**config.mk**
```make
export PLATFORM = asap7
export DESIGN_NAME = rr_arbiter_16
export DESIGN_NICKNAME = d
export VERILOG_FILES = /design/src/rtl/rr_arbiter_16.sv
export SDC_FILE = /design/constraint.sdc
export NUM_CORES = 1
export LEC_CHECK = 0
export ABC_AREA = 1
export BUFFER_PORTS_ARGS = -buffer_cell BUFx2_ASAP7_75t_R
export CORE_ASPECT_RATIO = 1.4
export CORE_MARGIN = 1.2
export CORE_UTILIZATION = 45
export CORNER = BC
export DETAILED_ROUTE_END_ITERATION = 10
export PLACE_DENSITY = 0.71
export SLEW_MARGIN = 40
export SYNTH_ARGS = -nofsm -noshare
export SYNTH_HDL_FRONTEND = slang
export SYNTH_SLANG_ARGS = --single-unit
```
**constraint.sdc**
```tcl
# times in ps, capacitances in fF
create_clock -name clk -period 790 [get_ports clk]
set_clock_uncertainty 10 [all_clocks]
set_input_delay 118.5 -clock clk [delete_from_list [all_inputs] [get_ports clk]]
set_output_delay 118.5 -clock clk [all_outputs]
set_load 2 [all_outputs]
```
**src/rtl/rr_arbiter_16.sv**
```systemverilog
// rr_arbiter_16: 16-way round-robin arbiter with registered one-hot/index grant.
// Define ARB_TIMEOUT_EN to build the MAX_HOLD hold-limit counter and timeout pulse.
module rr_arbiter_16 #(
  parameter int unsigned MAX_HOLD = 16
) (
  input  logic        clk,
  input  logic        rst,
  input  logic        enable,
  input  logic [15:0] req,
  output logic [15:0] gnt,
  output logic [3:0]  gnt_idx,
  output logic        gnt_valid,
  output logic        timeout
);
  typedef enum logic {IDLE, GRANT} state_t;
  state_t      state_q, state_d;
  logic [3:0]  ptr_q, ptr_d, idx_q, idx_d, win, cand;
  logic [15:0] gnt_q, gnt_d;
  logic        valid_q, valid_d, tmo_q, tmo_d, found, expire;
  if (MAX_HOLD < 1 || MAX_HOLD > 255) begin : g_bad_max_hold
    $error("MAX_HOLD must be in 1..255");
  end
`ifdef ARB_TIMEOUT_EN
  logic [7:0] cnt_q, cnt_d;
  always_comb cnt_d = valid_q ? cnt_q + 8'd1 : 8'd0;
  assign expire = (cnt_q + 8'd1) == 8'(MAX_HOLD);
  always_ff @(posedge clk) cnt_q <= rst ? 8'd0 : cnt_d;
`else
  assign expire = 1'b0;
`endif
  // first set request at or above ptr, wrapping 15 -> 0
  always_comb begin
    win = 4'd0;
    found = 1'b0;
    cand = 4'd0;
    for (int k = 0; k < 16; k++) begin
      cand = ptr_q + 4'(k);
      if (!found && req[cand]) begin
        win = cand;
        found = 1'b1;
      end
    end
  end
  always_comb begin
    state_d = state_q;
    ptr_d = ptr_q;
    idx_d = idx_q;
    gnt_d = gnt_q;
    valid_d = valid_q;
    tmo_d = 1'b0;
    if (state_q == IDLE) begin
      if (enable && found) begin
        state_d = GRANT;
        idx_d = win;
        gnt_d = 16'd1 << win;
        valid_d = 1'b1;
        ptr_d = win + 4'd1;
      end
    end else if (!enable || !req[idx_q] || expire) begin
      state_d = IDLE;
      idx_d = 4'd0;
      gnt_d = 16'd0;
      valid_d = 1'b0;
      tmo_d = expire && enable && req[idx_q];
    end
  end
  always_ff @(posedge clk) begin
    if (rst) begin
      state_q <= IDLE;
      ptr_q <= 4'd0;
      idx_q <= 4'd0;
      gnt_q <= 16'd0;
      valid_q <= 1'b0;
      tmo_q <= 1'b0;
    end else begin
      state_q <= state_d;
      ptr_q <= ptr_d;
      idx_q <= idx_d;
      gnt_q <= gnt_d;
      valid_q <= valid_d;
      tmo_q <= tmo_d;
    end
  end
  assign gnt = gnt_q;
  assign gnt_idx = idx_q;
  assign gnt_valid = valid_q;
  assign timeout = tmo_q;
endmodule

```
==> results_dict.tcl, run 1 <==
set metrics [dict create \
    die_height_um 16.8 \
    wl_um 1370 \
    postCtsSetupBuffers 0 \
    wl_m4_um 51 \
    cts_hold_buf 0 \
    fin_nets 633 \
    synth_xor_area_share_pct 2.20 \
    synth.avg_cell_area_sq_um 0.112 \
    final_util_pct 48.7 \
    core_sq_um 143 \
    cts_tree "built" \
    final_cell_mix "NOR2x1 (82), INVx1 (72), NAND2x1 (68)" \
    wl_per_cell_um 1.91 \
    cts.repair.resized 0 \
    final_common_cell "NOR2x1" \
    worstMarginPinSlew_ps 130 \
    die_area_sq_um 212 \
    clkTransAtPathRegs_ps 22 \
    async_flop_share_pct 0 \
    dpl-instance-area_sq_um 69.4 \
    cp_max_fo 25 \
    yosysSeqAreaShare_pct 11.4 \
    crit_path_end_kind "flop" \
    max_freq_mhz 1920 \
    via_count 4810 \
    setup_viol 0 \
    final_cells 717 \
    synthAdderAreaFrac_pct 0 \
    synth-simple-area-share_pct 46.1 \
    fin_crit_ps 520 \
    die_x_um 12.7 \
    synthFlopType "DFFHQNx1" \
    grt_max_degree 26 \
    drtAntennaViolNets 0 \
    drv_slew 0 \
    gp_congestion 0.571 \
    area_growth_pct 5.35 \
    start_util_pct 46.2 \
    cts_buffers 3 \
    synth_fp_nets 609 \
    cts_root_buf "BUFx4" \
    place_hpwl_um 1170 \
    drive_gt1_share_pct 25.4 \
    cts.htree.levels 1 \
    yosys.cell_types.count 40 \
    start_kind "flop" \
    grt_pass1_vias 4690 \
    n_antenna_cell 0 \
    required_ps 809 \
    vias_per_cell 6.71 \
    fin_setup_tns_ps 0 \
    hold_path_class "flop to flop" \
    synthCells 590 \
    timing.final.crit_share_pct 65.9 \
    ios 41 \
    rsz0062_at_grt "no" \
    fp-row-count 52 \
    clock_sinks 26 \
    synth_comb_area_leader "simple AND/OR/NAND/NOR gates" \
    grt_remaining_overflow 0 \
    wl_m3_um 822 \
    final_area_sq_um 69.8 \
    numPortBuffers 39 \
    drc 0 \
    finalHoldViolCount 0 \
    synth_compound_area_share_pct 29.8 \
    netlist_area_sq_um 66.3 \
    worst-endpoint-arrival_ps 539 \
    maxCapViolations 0 \
    clk_path_buf_depth 2 \
    track_usage_pct 7.85 \
    dp_cells 713 \
    status "complete, no violations" \
    synth_warnings 1 \
    crit_type "flop to flop" \
    slew_headroom_pct 59.4 \
    grt_pass1_wl_um 2210 \
    wl_m2_um 466 \
    drt_iter0_drc 47 \
    clkLatencyLatePin_ps 41 \
    synth_seq_cells 26 \
    drtPass1Iterations 4 \
]
worst max-delay path: stages (launching register included):
cell and delay [ps]:
DFFHQNx2 83, BUFx3 45, NOR2x1 32, NOR2x1 18, NOR2x1 11, NOR2x1 14
NOR2x1 13, NOR2x1 14, NAND2x1 11, NAND2x1 18, NOR3x2 24, NAND3x2 20
NOR3x2 19, NAND3x2 18, NOR2x1 17, NAND3x1 16, NAND3x1 11, NOR2x1 15
NAND3x2 15, INVx2 10, AND2x2 23, NAND3x1 10, AOI21x1 10
stage by stage:
step / setup WS (ps) / hold slack (ps)
after floorplan: 348 / 42.7
after global placement: 282 / 38.4
after detailed placement: 279 / 38.9
after CTS: 282 / 39.6
after global routing: 256 / 41.9
final: 270 / 39.2
layer usage:
metal  global-route usage, %  vias up  share of wire [%]
M1                         -     1957                  -
M2                      14.8     2669                 34
M3                      19.9      156                 60
M4                     0.794       28                3.7
M5                      1.55        0                2.2
M6                         0        0                  0
M7                         0        -                  0
cells in the mapped netlist, types with 3 or more instances:
| library cell | number | share of area (%) |
|---|---|---|
| AND3x1 | 16 | 2.1 |
| NOR3x1 | 4 | 0.97 |
| INVx2 | 8 | 0.70 |
| BUFx6f | 6 | 1.3 |
| BUFx3 | 4 | 0.53 |
| NOR3x2 | 7 | 3.1 |
| AND2x4 | 3 | 0.66 |
| OA211x2 | 3 | 0.53 |
| NAND2x2 | 21 | 4.6 |
| OR4x1 | 4 | 0.62 |
| DFFHQNx1 | 26 | 11 |
| NAND3x2 | 9 | 4.0 |
| OA21x2 | 18 | 2.8 |
| AO21x1 | 34 | 4.5 |
| NOR2x2 | 3 | 0.66 |
| INVx1 | 72 | 4.8 |
| OAI21x1 | 55 | 9.7 |
| BUFx2 | 7 | 0.77 |
| NAND3x1 | 23 | 5.6 |
| NOR2x1 | 82 | 11 |
| AOI21x1 | 61 | 11 |
| AND2x2 | 24 | 3.2 |
| BUFx12f | 4 | 1.6 |
| XOR2x2 | 6 | 1.5 |
| NAND2x1 | 68 | 9.0 |
flip-flops by register name (all words and copies together), names as in the netlist:
signal,count
gnt_valid,1
state_q,1
gnt,16
gnt_idx,4
ptr_q,4
worst paths after layout:
kind,from,end,slack [ps],cells after the start
min reg2reg,gnt[4]$_SDFFE_PP0P_,gnt[4]$_SDFFE_PP0P_,39,3
min,gnt[4]$_SDFFE_PP0P_,gnt[4]$_SDFFE_PP0P_,39,3
max,ptr_q[0]$_SDFFE_PP0P_,gnt[14]$_SDFFE_PP0P_,270,22
max reg2reg,ptr_q[0]$_SDFFE_PP0P_,gnt[14]$_SDFFE_PP0P_,270,22
cell families (layout without fill, tap and decap cells):
group | count (synthesis) | count (layout)
other | 1 | 1
AOI/OAI and AO/OA | 178 | 178
xor gates and xnor gates | 9 | 9
and+or+nand+nor | 270 | 270
buffers and inverters | 106 | 129
DFF | 26 | 26
area by class of cell:
class	count	area [sq um]
Clock buffer	3	0.306
Sequential cell	26	7.60
Fill cell	807	73.5
Tie cell	1	0.0437
Inverter	84	3.94
Tap cell	104	3.03
Multi-Input combinational cell	457	51.8
Timing Repair Buffer	41	3.02
Clock inverter	1	0.0729
Power of run 1 is not shown: default switching activity piles up to over one toggle a cycle in this logic, so the estimate is an artifact.
==> run 2: changes to the inputs <==
--- a/config.mk
+++ b/config.mk
@@ -5,7 +5,7 @@
 export SDC_FILE = /design/constraint.sdc
 export NUM_CORES = 1
 export LEC_CHECK = 0
-export ABC_AREA = 1
+export ABC_AREA = 0
 export BUFFER_PORTS_ARGS = -buffer_cell BUFx2_ASAP7_75t_R
 export CORE_ASPECT_RATIO = 1.4
 export CORE_MARGIN = 1.2
==> constraint.sdc (replaced) <==
# times in ps, capacitances in fF
create_clock -name clk -period 500 [get_ports clk]
set_clock_uncertainty 10 [all_clocks]
set_input_delay 75 -clock clk [delete_from_list [all_inputs] [get_ports clk]]
set_output_delay 75 -clock clk [all_outputs]
set_load 2 [all_outputs]
==> run 2 against run 1 <==
Net effect: synthesized cell count fell by 9.0%; clock-buffer cell count unchanged; first-iteration DRC count increased to 3.2 times the previous value; non-clock buffer count up 8; final cell count down 8.5%; highest routed layer unchanged; routed wire length rose by 17%; global-route usage increased by 1.5 points; sequential cell count unchanged; critical path depth down 10; final area down 6.8%; via count grew 13%.
==> results_dict.tcl, run 2 <==
set metrics [dict create \
    gp_congestion 0.588 \
    crit_family "simple AND/OR/NAND/NOR gates" \
    netlist.top_cell.by_area "DFFHQNx1" \
    grt_remaining_overflow 0 \
    die_x_um 12.3 \
    wl_um 1610 \
    crit_chain "BUFx6f, NAND2x2, OA21x2, AOI211x1, OR3x2, NAND2x2, AND5x2, AND3x1, AO21x1, NOR3x1, AND5x1, AO221x1" \
    timing.hold.ws_ps 32.9 \
    wl_m3_um 911 \
    final_common_cell "INVx1" \
    fin_nets 576 \
    cts_buffers 3 \
    track_usage_pct 9.38 \
    clock_sinks 26 \
    vias_per_cell 8.27 \
    die_area_sq_um 199 \
    cp_max_fo 36 \
    drv_slew 0 \
    synthCells 537 \
    fin_setup_tns_ps 0 \
    core_sq_um 132 \
    timing.final.crit_share_pct 90.8 \
    worstMarginPinSlew_ps 114 \
    wl_m4_um 108 \
    p_leak_nw 41.7 \
    wl_m2_um 507 \
    required_ps 531 \
    clk_path_buf_depth 2 \
    p_per_area_nw_per_um2 23900 \
    drt_iter0_drc 149 \
    slowest_stage "DFFHQNx2" \
    start_util_pct 46.4 \
    start_kind "flop" \
    synth_fp_nets 556 \
    synth_common_cells "INVx1 (44), AND2x2 (42), OA21x2 (42), OA211x2 (39), NAND2x1 (38)" \
    postCtsSetupBuffers 0 \
    area_growth_pct 6.16 \
    yosysSeqAreaShare_pct 12.4 \
    multi_input_area_sq_um 48.3 \
    drive_gt1_share_pct 40.5 \
    drtPass1Iterations 4 \
    regArea_sq_um 7.60 \
    status "complete, no violations" \
    yosys-top-cells-area "DFFHQNx1 (12%), OA211x2 (7.4%), OA21x2 (7.0%)" \
    finalHoldViolCount 0 \
    clkTransAtPathRegs_ps 21 \
    place_hpwl_um 1320 \
    cts_tree "built" \
    cpMostUsedCell "NAND2x2" \
    synthFlopType "DFFHQNx1" \
    n_antenna_cell 0 \
    synth.avg_cell_area_sq_um 0.114 \
    slew_headroom_pct 64.4 \
    fillCellCount 733 \
    yosysMostFrequentCell "INVx1" \
    maxCapViolations 0 \
    worst-endpoint-arrival_ps 484 \
    cts_hold_buf 0 \
    die_height_um 16.2 \
    ios 41 \
    numPortBuffers 39 \
    via_count 5428 \
    synth_top_area_share_pct 12.4 \
    yosys.cell_types.count 45 \
    drtAntennaViolNets 0 \
    worst-path-buf-inv 1 \
    hold_path_class "input port to flop" \
    crit_path_end_kind "flop" \
    netlist_area_sq_um 61.3 \
    grt_pass1_wl_um 2470 \
    crit_type "flop to flop" \
    irDropWorstVdd_mv 5.44 \
    synth_seq_cells 26 \
    fp-row-count 50 \
    rsz0062_at_grt "no" \
    cts.htree.levels 1 \
    setup_viol 0 \
    cts_root_buf "BUFx4" \
    grt_pass1_vias 4920 \
    largest_register_ffs 16 \
    final_cell_mix "INVx1 (44), OA21x2 (42), AND2x2 (42)" \
    synth_warnings 1 \
    max_freq_mhz 2200 \
    max_stage_delay_ps 69 \
    grt_max_degree 37 \
    drc 0 \
    wl_per_cell_um 2.45 \
    cts.repair.resized 0 \
    async_flop_share_pct 0 \
    fin_crit_ps 454 \
    clkLatencyLatePin_ps 41 \
]
[run 2: final cells by class]
| class | instances | area share (%) |
|---|---|---|
| Tie cell | 1 | 0.0673 |
| Sequential cell | 26 | 11.7 |
| Inverter | 45 | 3.05 |
| Tap cell | 100 | 4.48 |
| Multi-Input combinational cell | 431 | 74.3 |
| Timing Repair Buffer | 49 | 5.81 |
| Clock inverter | 1 | 0.112 |
| Clock buffer | 3 | 0.471 |
[run 2: metal layers]
layer | vias up | share of wire [%] | global-route usage [%]
M7 | - | 0 | 0
M6 | 0 | 0 | 0
M5 | 0 | 4.9 | 2.87
M4 | 66 | 6.7 | 1.38
M3 | 333 | 57 | 22.8
M2 | 2968 | 32 | 17.5
M1 | 2061 | - | -
[run 2: logic make-up (layout without fill, tap and decap cells)]
| group | count (synthesis) | in the layout | share of synthesized area [%] |
|---|---|---|---|
| xor+xnor | 15 | 15 | 3.95 |
| simple gates | 224 | 224 | 35.7 |
| other cells | 1 | 1 | 0.0714 |
| compound gates | 192 | 192 | 39.2 |
| buf+inv | 79 | 98 | 8.64 |
| flops | 26 | 26 | 12.4 |
[run 2: power by group]
group / leakage (nW) / switching (mW) / total [mW] / internal (mW)
sequential: 4.30 / 0.0229 / 0.137 / 0.114
combinational: 37.1 / 0.792 / 1.38 / 0.587
clock: 0.277 / 0.0246 / 0.0402 / 0.0156
total: 41.7 / 0.840 / 1.56 / 0.716
[run 2: final timing paths]
check	start	cells after the start	to	slack [ps]
hold / removal	rst	2	ptr_q[0]$_SDFFE_PP0P_	33
hold reg to reg	gnt[13]$_SDFFE_PP0P_	2	gnt[13]$_SDFFE_PP0P_	34
setup reg to reg	ptr_q[0]$_SDFFE_PP0P_	12	ptr_q[3]$_SDFFE_PP0P_	46
setup / recovery	ptr_q[0]$_SDFFE_PP0P_	12	ptr_q[3]$_SDFFE_PP0P_	46
[run 2: per-stage QoR]
stage	utilization, %	setup slack [ps]	instances	instance area, sq um	power (mW)
2_1_floorplan	-	113	537	61.3	1.37
3_3_place_gp	49.0	55.3	652	64.6	1.49
3_5_place_dp	49.0	51.6	652	64.6	1.50
4_1_cts	49.3	54.9	656	65.0	1.54
5_1_grt	49.3	37.9	656	65.0	1.60
6_report	49.3	46.0	656	65.0	1.56
Note: power is estimated with default switching activity, not from simulation.
==> run 3: changes to the inputs <==
--- a/config.mk
+++ b/config.mk
@@ -8,11 +8,10 @@
 export ABC_AREA = 0
 export BUFFER_PORTS_ARGS = -buffer_cell BUFx2_ASAP7_75t_R
 export CORE_ASPECT_RATIO = 1.4
-export CORE_MARGIN = 1.2
 export CORE_UTILIZATION = 45
 export CORNER = BC
 export DETAILED_ROUTE_END_ITERATION = 10
-export PLACE_DENSITY = 0.71
+export PLACE_DENSITY_LB_ADDON = 0.3
 export SLEW_MARGIN = 40
 export SYNTH_ARGS = -nofsm -noshare
 export SYNTH_HDL_FRONTEND = slang
==> run 3 against run 2 <==
Net effect: sequential power is 5% lower; via count is 1.7% lower; sequential share of layout area stayed put; combinational power hardly changed; critical path type unchanged; largest cell class unchanged; largest power group unchanged; highest routed layer unchanged.
==> results_dict.tcl, run 3 (same netlist as run 2, synthesis figures left out) <==
set metrics [dict create \
    worst-endpoint-arrival_ps 474 \
    timing.final.crit_share_pct 88.7 \
    largest_register_ffs 16 \
    regToRegStartpoint "ptr_q[1]$_SDFFE_PP0P_" \
    area_growth_pct 6.16 \
    max_stage_delay_ps 51 \
    regArea_sq_um 7.60 \
    wl_um 1560 \
    fp-row-count 50 \
    n_antenna_cell 0 \
    maxCapViolations 0 \
    reg2reg_slack_ps 57 \
    grt_max_degree 58 \
    vias_per_cell 8.14 \
    grt_pass1_vias 4798 \
    clk_path_buf_depth 2 \
    cpMostUsedCell "OR3x1" \
    fin_nets 576 \
    startpoint "ptr_q[1]$_SDFFE_PP0P_" \
    via_count 5337 \
    drtAntennaViolNets 0 \
    slew_headroom_pct 64.1 \
    final_cell_mix "INVx1 (44), OA21x2 (42), AND2x2 (42)" \
    slowest_stage "DFFHQNx1" \
    drive_gt1_share_pct 40.5 \
    core_sq_um 133 \
    multi_input_area_sq_um 48.3 \
    rsz0062_at_grt "no" \
    irDropWorstVdd_mv 6.30 \
    final_cells 656 \
    die_height_um 15.8 \
    start_util_pct 46.2 \
    grt_remaining_overflow 0 \
    holdPathStages 2 \
    p_per_area_nw_per_um2 23800 \
    die_x_um 11.9 \
    cp_max_fo 21 \
    worstMarginPinSlew_ps 115 \
    fillCellCount 730 \
    hp-start "rst" \
    hold_path_class "input port to flop" \
    track_usage_pct 9.78 \
    cts.repair.resized 0 \
    clkLatencyLatePin_ps 41 \
    setup_viol 0 \
    wl_per_cell_um 2.37 \
    min_to "ptr_q[0]$_SDFFE_PP0P_" \
    postCtsSetupBuffers 0 \
    drc 0 \
    drt_iter0_drc 135 \
    grt_pass1_wl_um 2370 \
    final_common_cell "INVx1" \
    drtPass1Iterations 4 \
    numPortBuffers 39 \
    cts.htree.levels 1 \
    ios 41 \
    place_hpwl_um 1270 \
    clkTransAtPathRegs_ps 21 \
    r2r_cells 12 \
    status "complete, no violations" \
    die_area_sq_um 187 \
    cts_root_buf "BUFx4" \
    crit_chain "BUFx3, OR3x1, XNOR2x1, AND2x2, AO32x1, AOI211x1, AND5x1, AND5x1, OR3x1, AOI211x1, OA211x2, OR3x1" \
    cts_hold_buf 0 \
    fin_crit_ps 443 \
    max_freq_mhz 2260 \
    start_kind "flop" \
    dp_cells 652 \
    p_leak_nw 41.7 \
    cts_buffers 3 \
    required_ps 531 \
    finalHoldViolCount 0 \
    cts_tree "built" \
    crit_type "flop to flop" \
    crit_path_end_kind "flop" \
    drv_slew 0 \
    fin_setup_tns_ps 0 \
    clock_sinks 26 \
    gp_congestion 0.588 \
    reg2reg_to "ptr_q[2]$_SDFFE_PP0P_" \
]
run 3: worst max-delay path by stage:
stage | slack [ps] | end
after floorplan | 113 | ptr_q[1]$_SDFFE_PP0P_
after global placement | 65 | ptr_q[2]$_SDFFE_PP0P_
after detailed placement | 58 | ptr_q[2]$_SDFFE_PP0P_
after CTS | 62 | ptr_q[2]$_SDFFE_PP0P_
after global routing | 44 | ptr_q[2]$_SDFFE_PP0P_
final | 57 | ptr_q[2]$_SDFFE_PP0P_
run 3: cell type report:
cell class | instances | area share, %
tap | 100 | 4.48
timing repair buffer | 49 | 5.81
inverter | 45 | 3.05
clock buffer | 3 | 0.471
sequential | 26 | 11.7
clock inverter | 1 | 0.112
multi-input combinational | 431 | 74.3
tie | 1 | 0.0673
run 3: through the flow:
step | hold WS (ps) | utilization [%] | power [mW] | instance area (sq um) | setup slack [ps]
after floorplan | 38.3 | - | 1.37 | 61.3 | 113
after global placement | 33.5 | 48.7 | 1.48 | 64.6 | 65.1
after detailed placement | 34.0 | 48.7 | 1.50 | 64.6 | 58.0
after CTS | 32.9 | 49.0 | 1.54 | 65.0 | 61.5
after global routing | 30.9 | 49.0 | 1.60 | 65.0 | 43.7
final | 33.0 | 49.0 | 1.55 | 65.0 | 56.7
run 3: report_power, final:
group / leakage [nW] / switching, mW / internal, mW
combinational: 37.1 / 0.792 / 0.584
clock: 0.277 / 0.0251 / 0.0156
sequential: 4.30 / 0.0167 / 0.114
total: 41.7 / 0.833 / 0.713
run 3: critical path: cells and delay by family, from the launching register on:
kind | cells | cell delay (ps)
and+or+nand+nor | 6 | 158
buffers and inverters | 1 | 34
AOI/OAI and AO/OA | 4 | 163
xor gates and xnor gates | 1 | 22
DFF | 1 | 51
run 3: routing by layer:
| layer | global-route usage, % | vias to the layer above | wire length [um] |
|---|---|---|---|
| M1 | - | 2062 | - |
| M2 | 19.0 | 2865 | 492 |
| M3 | 23.6 | 348 | 869 |
| M4 | 1.31 | 62 | 128 |
| M5 | 2.58 | 0 | 67 |
| M6 | 0 | 0 | 0 |
| M7 | 0 | - | 0 |
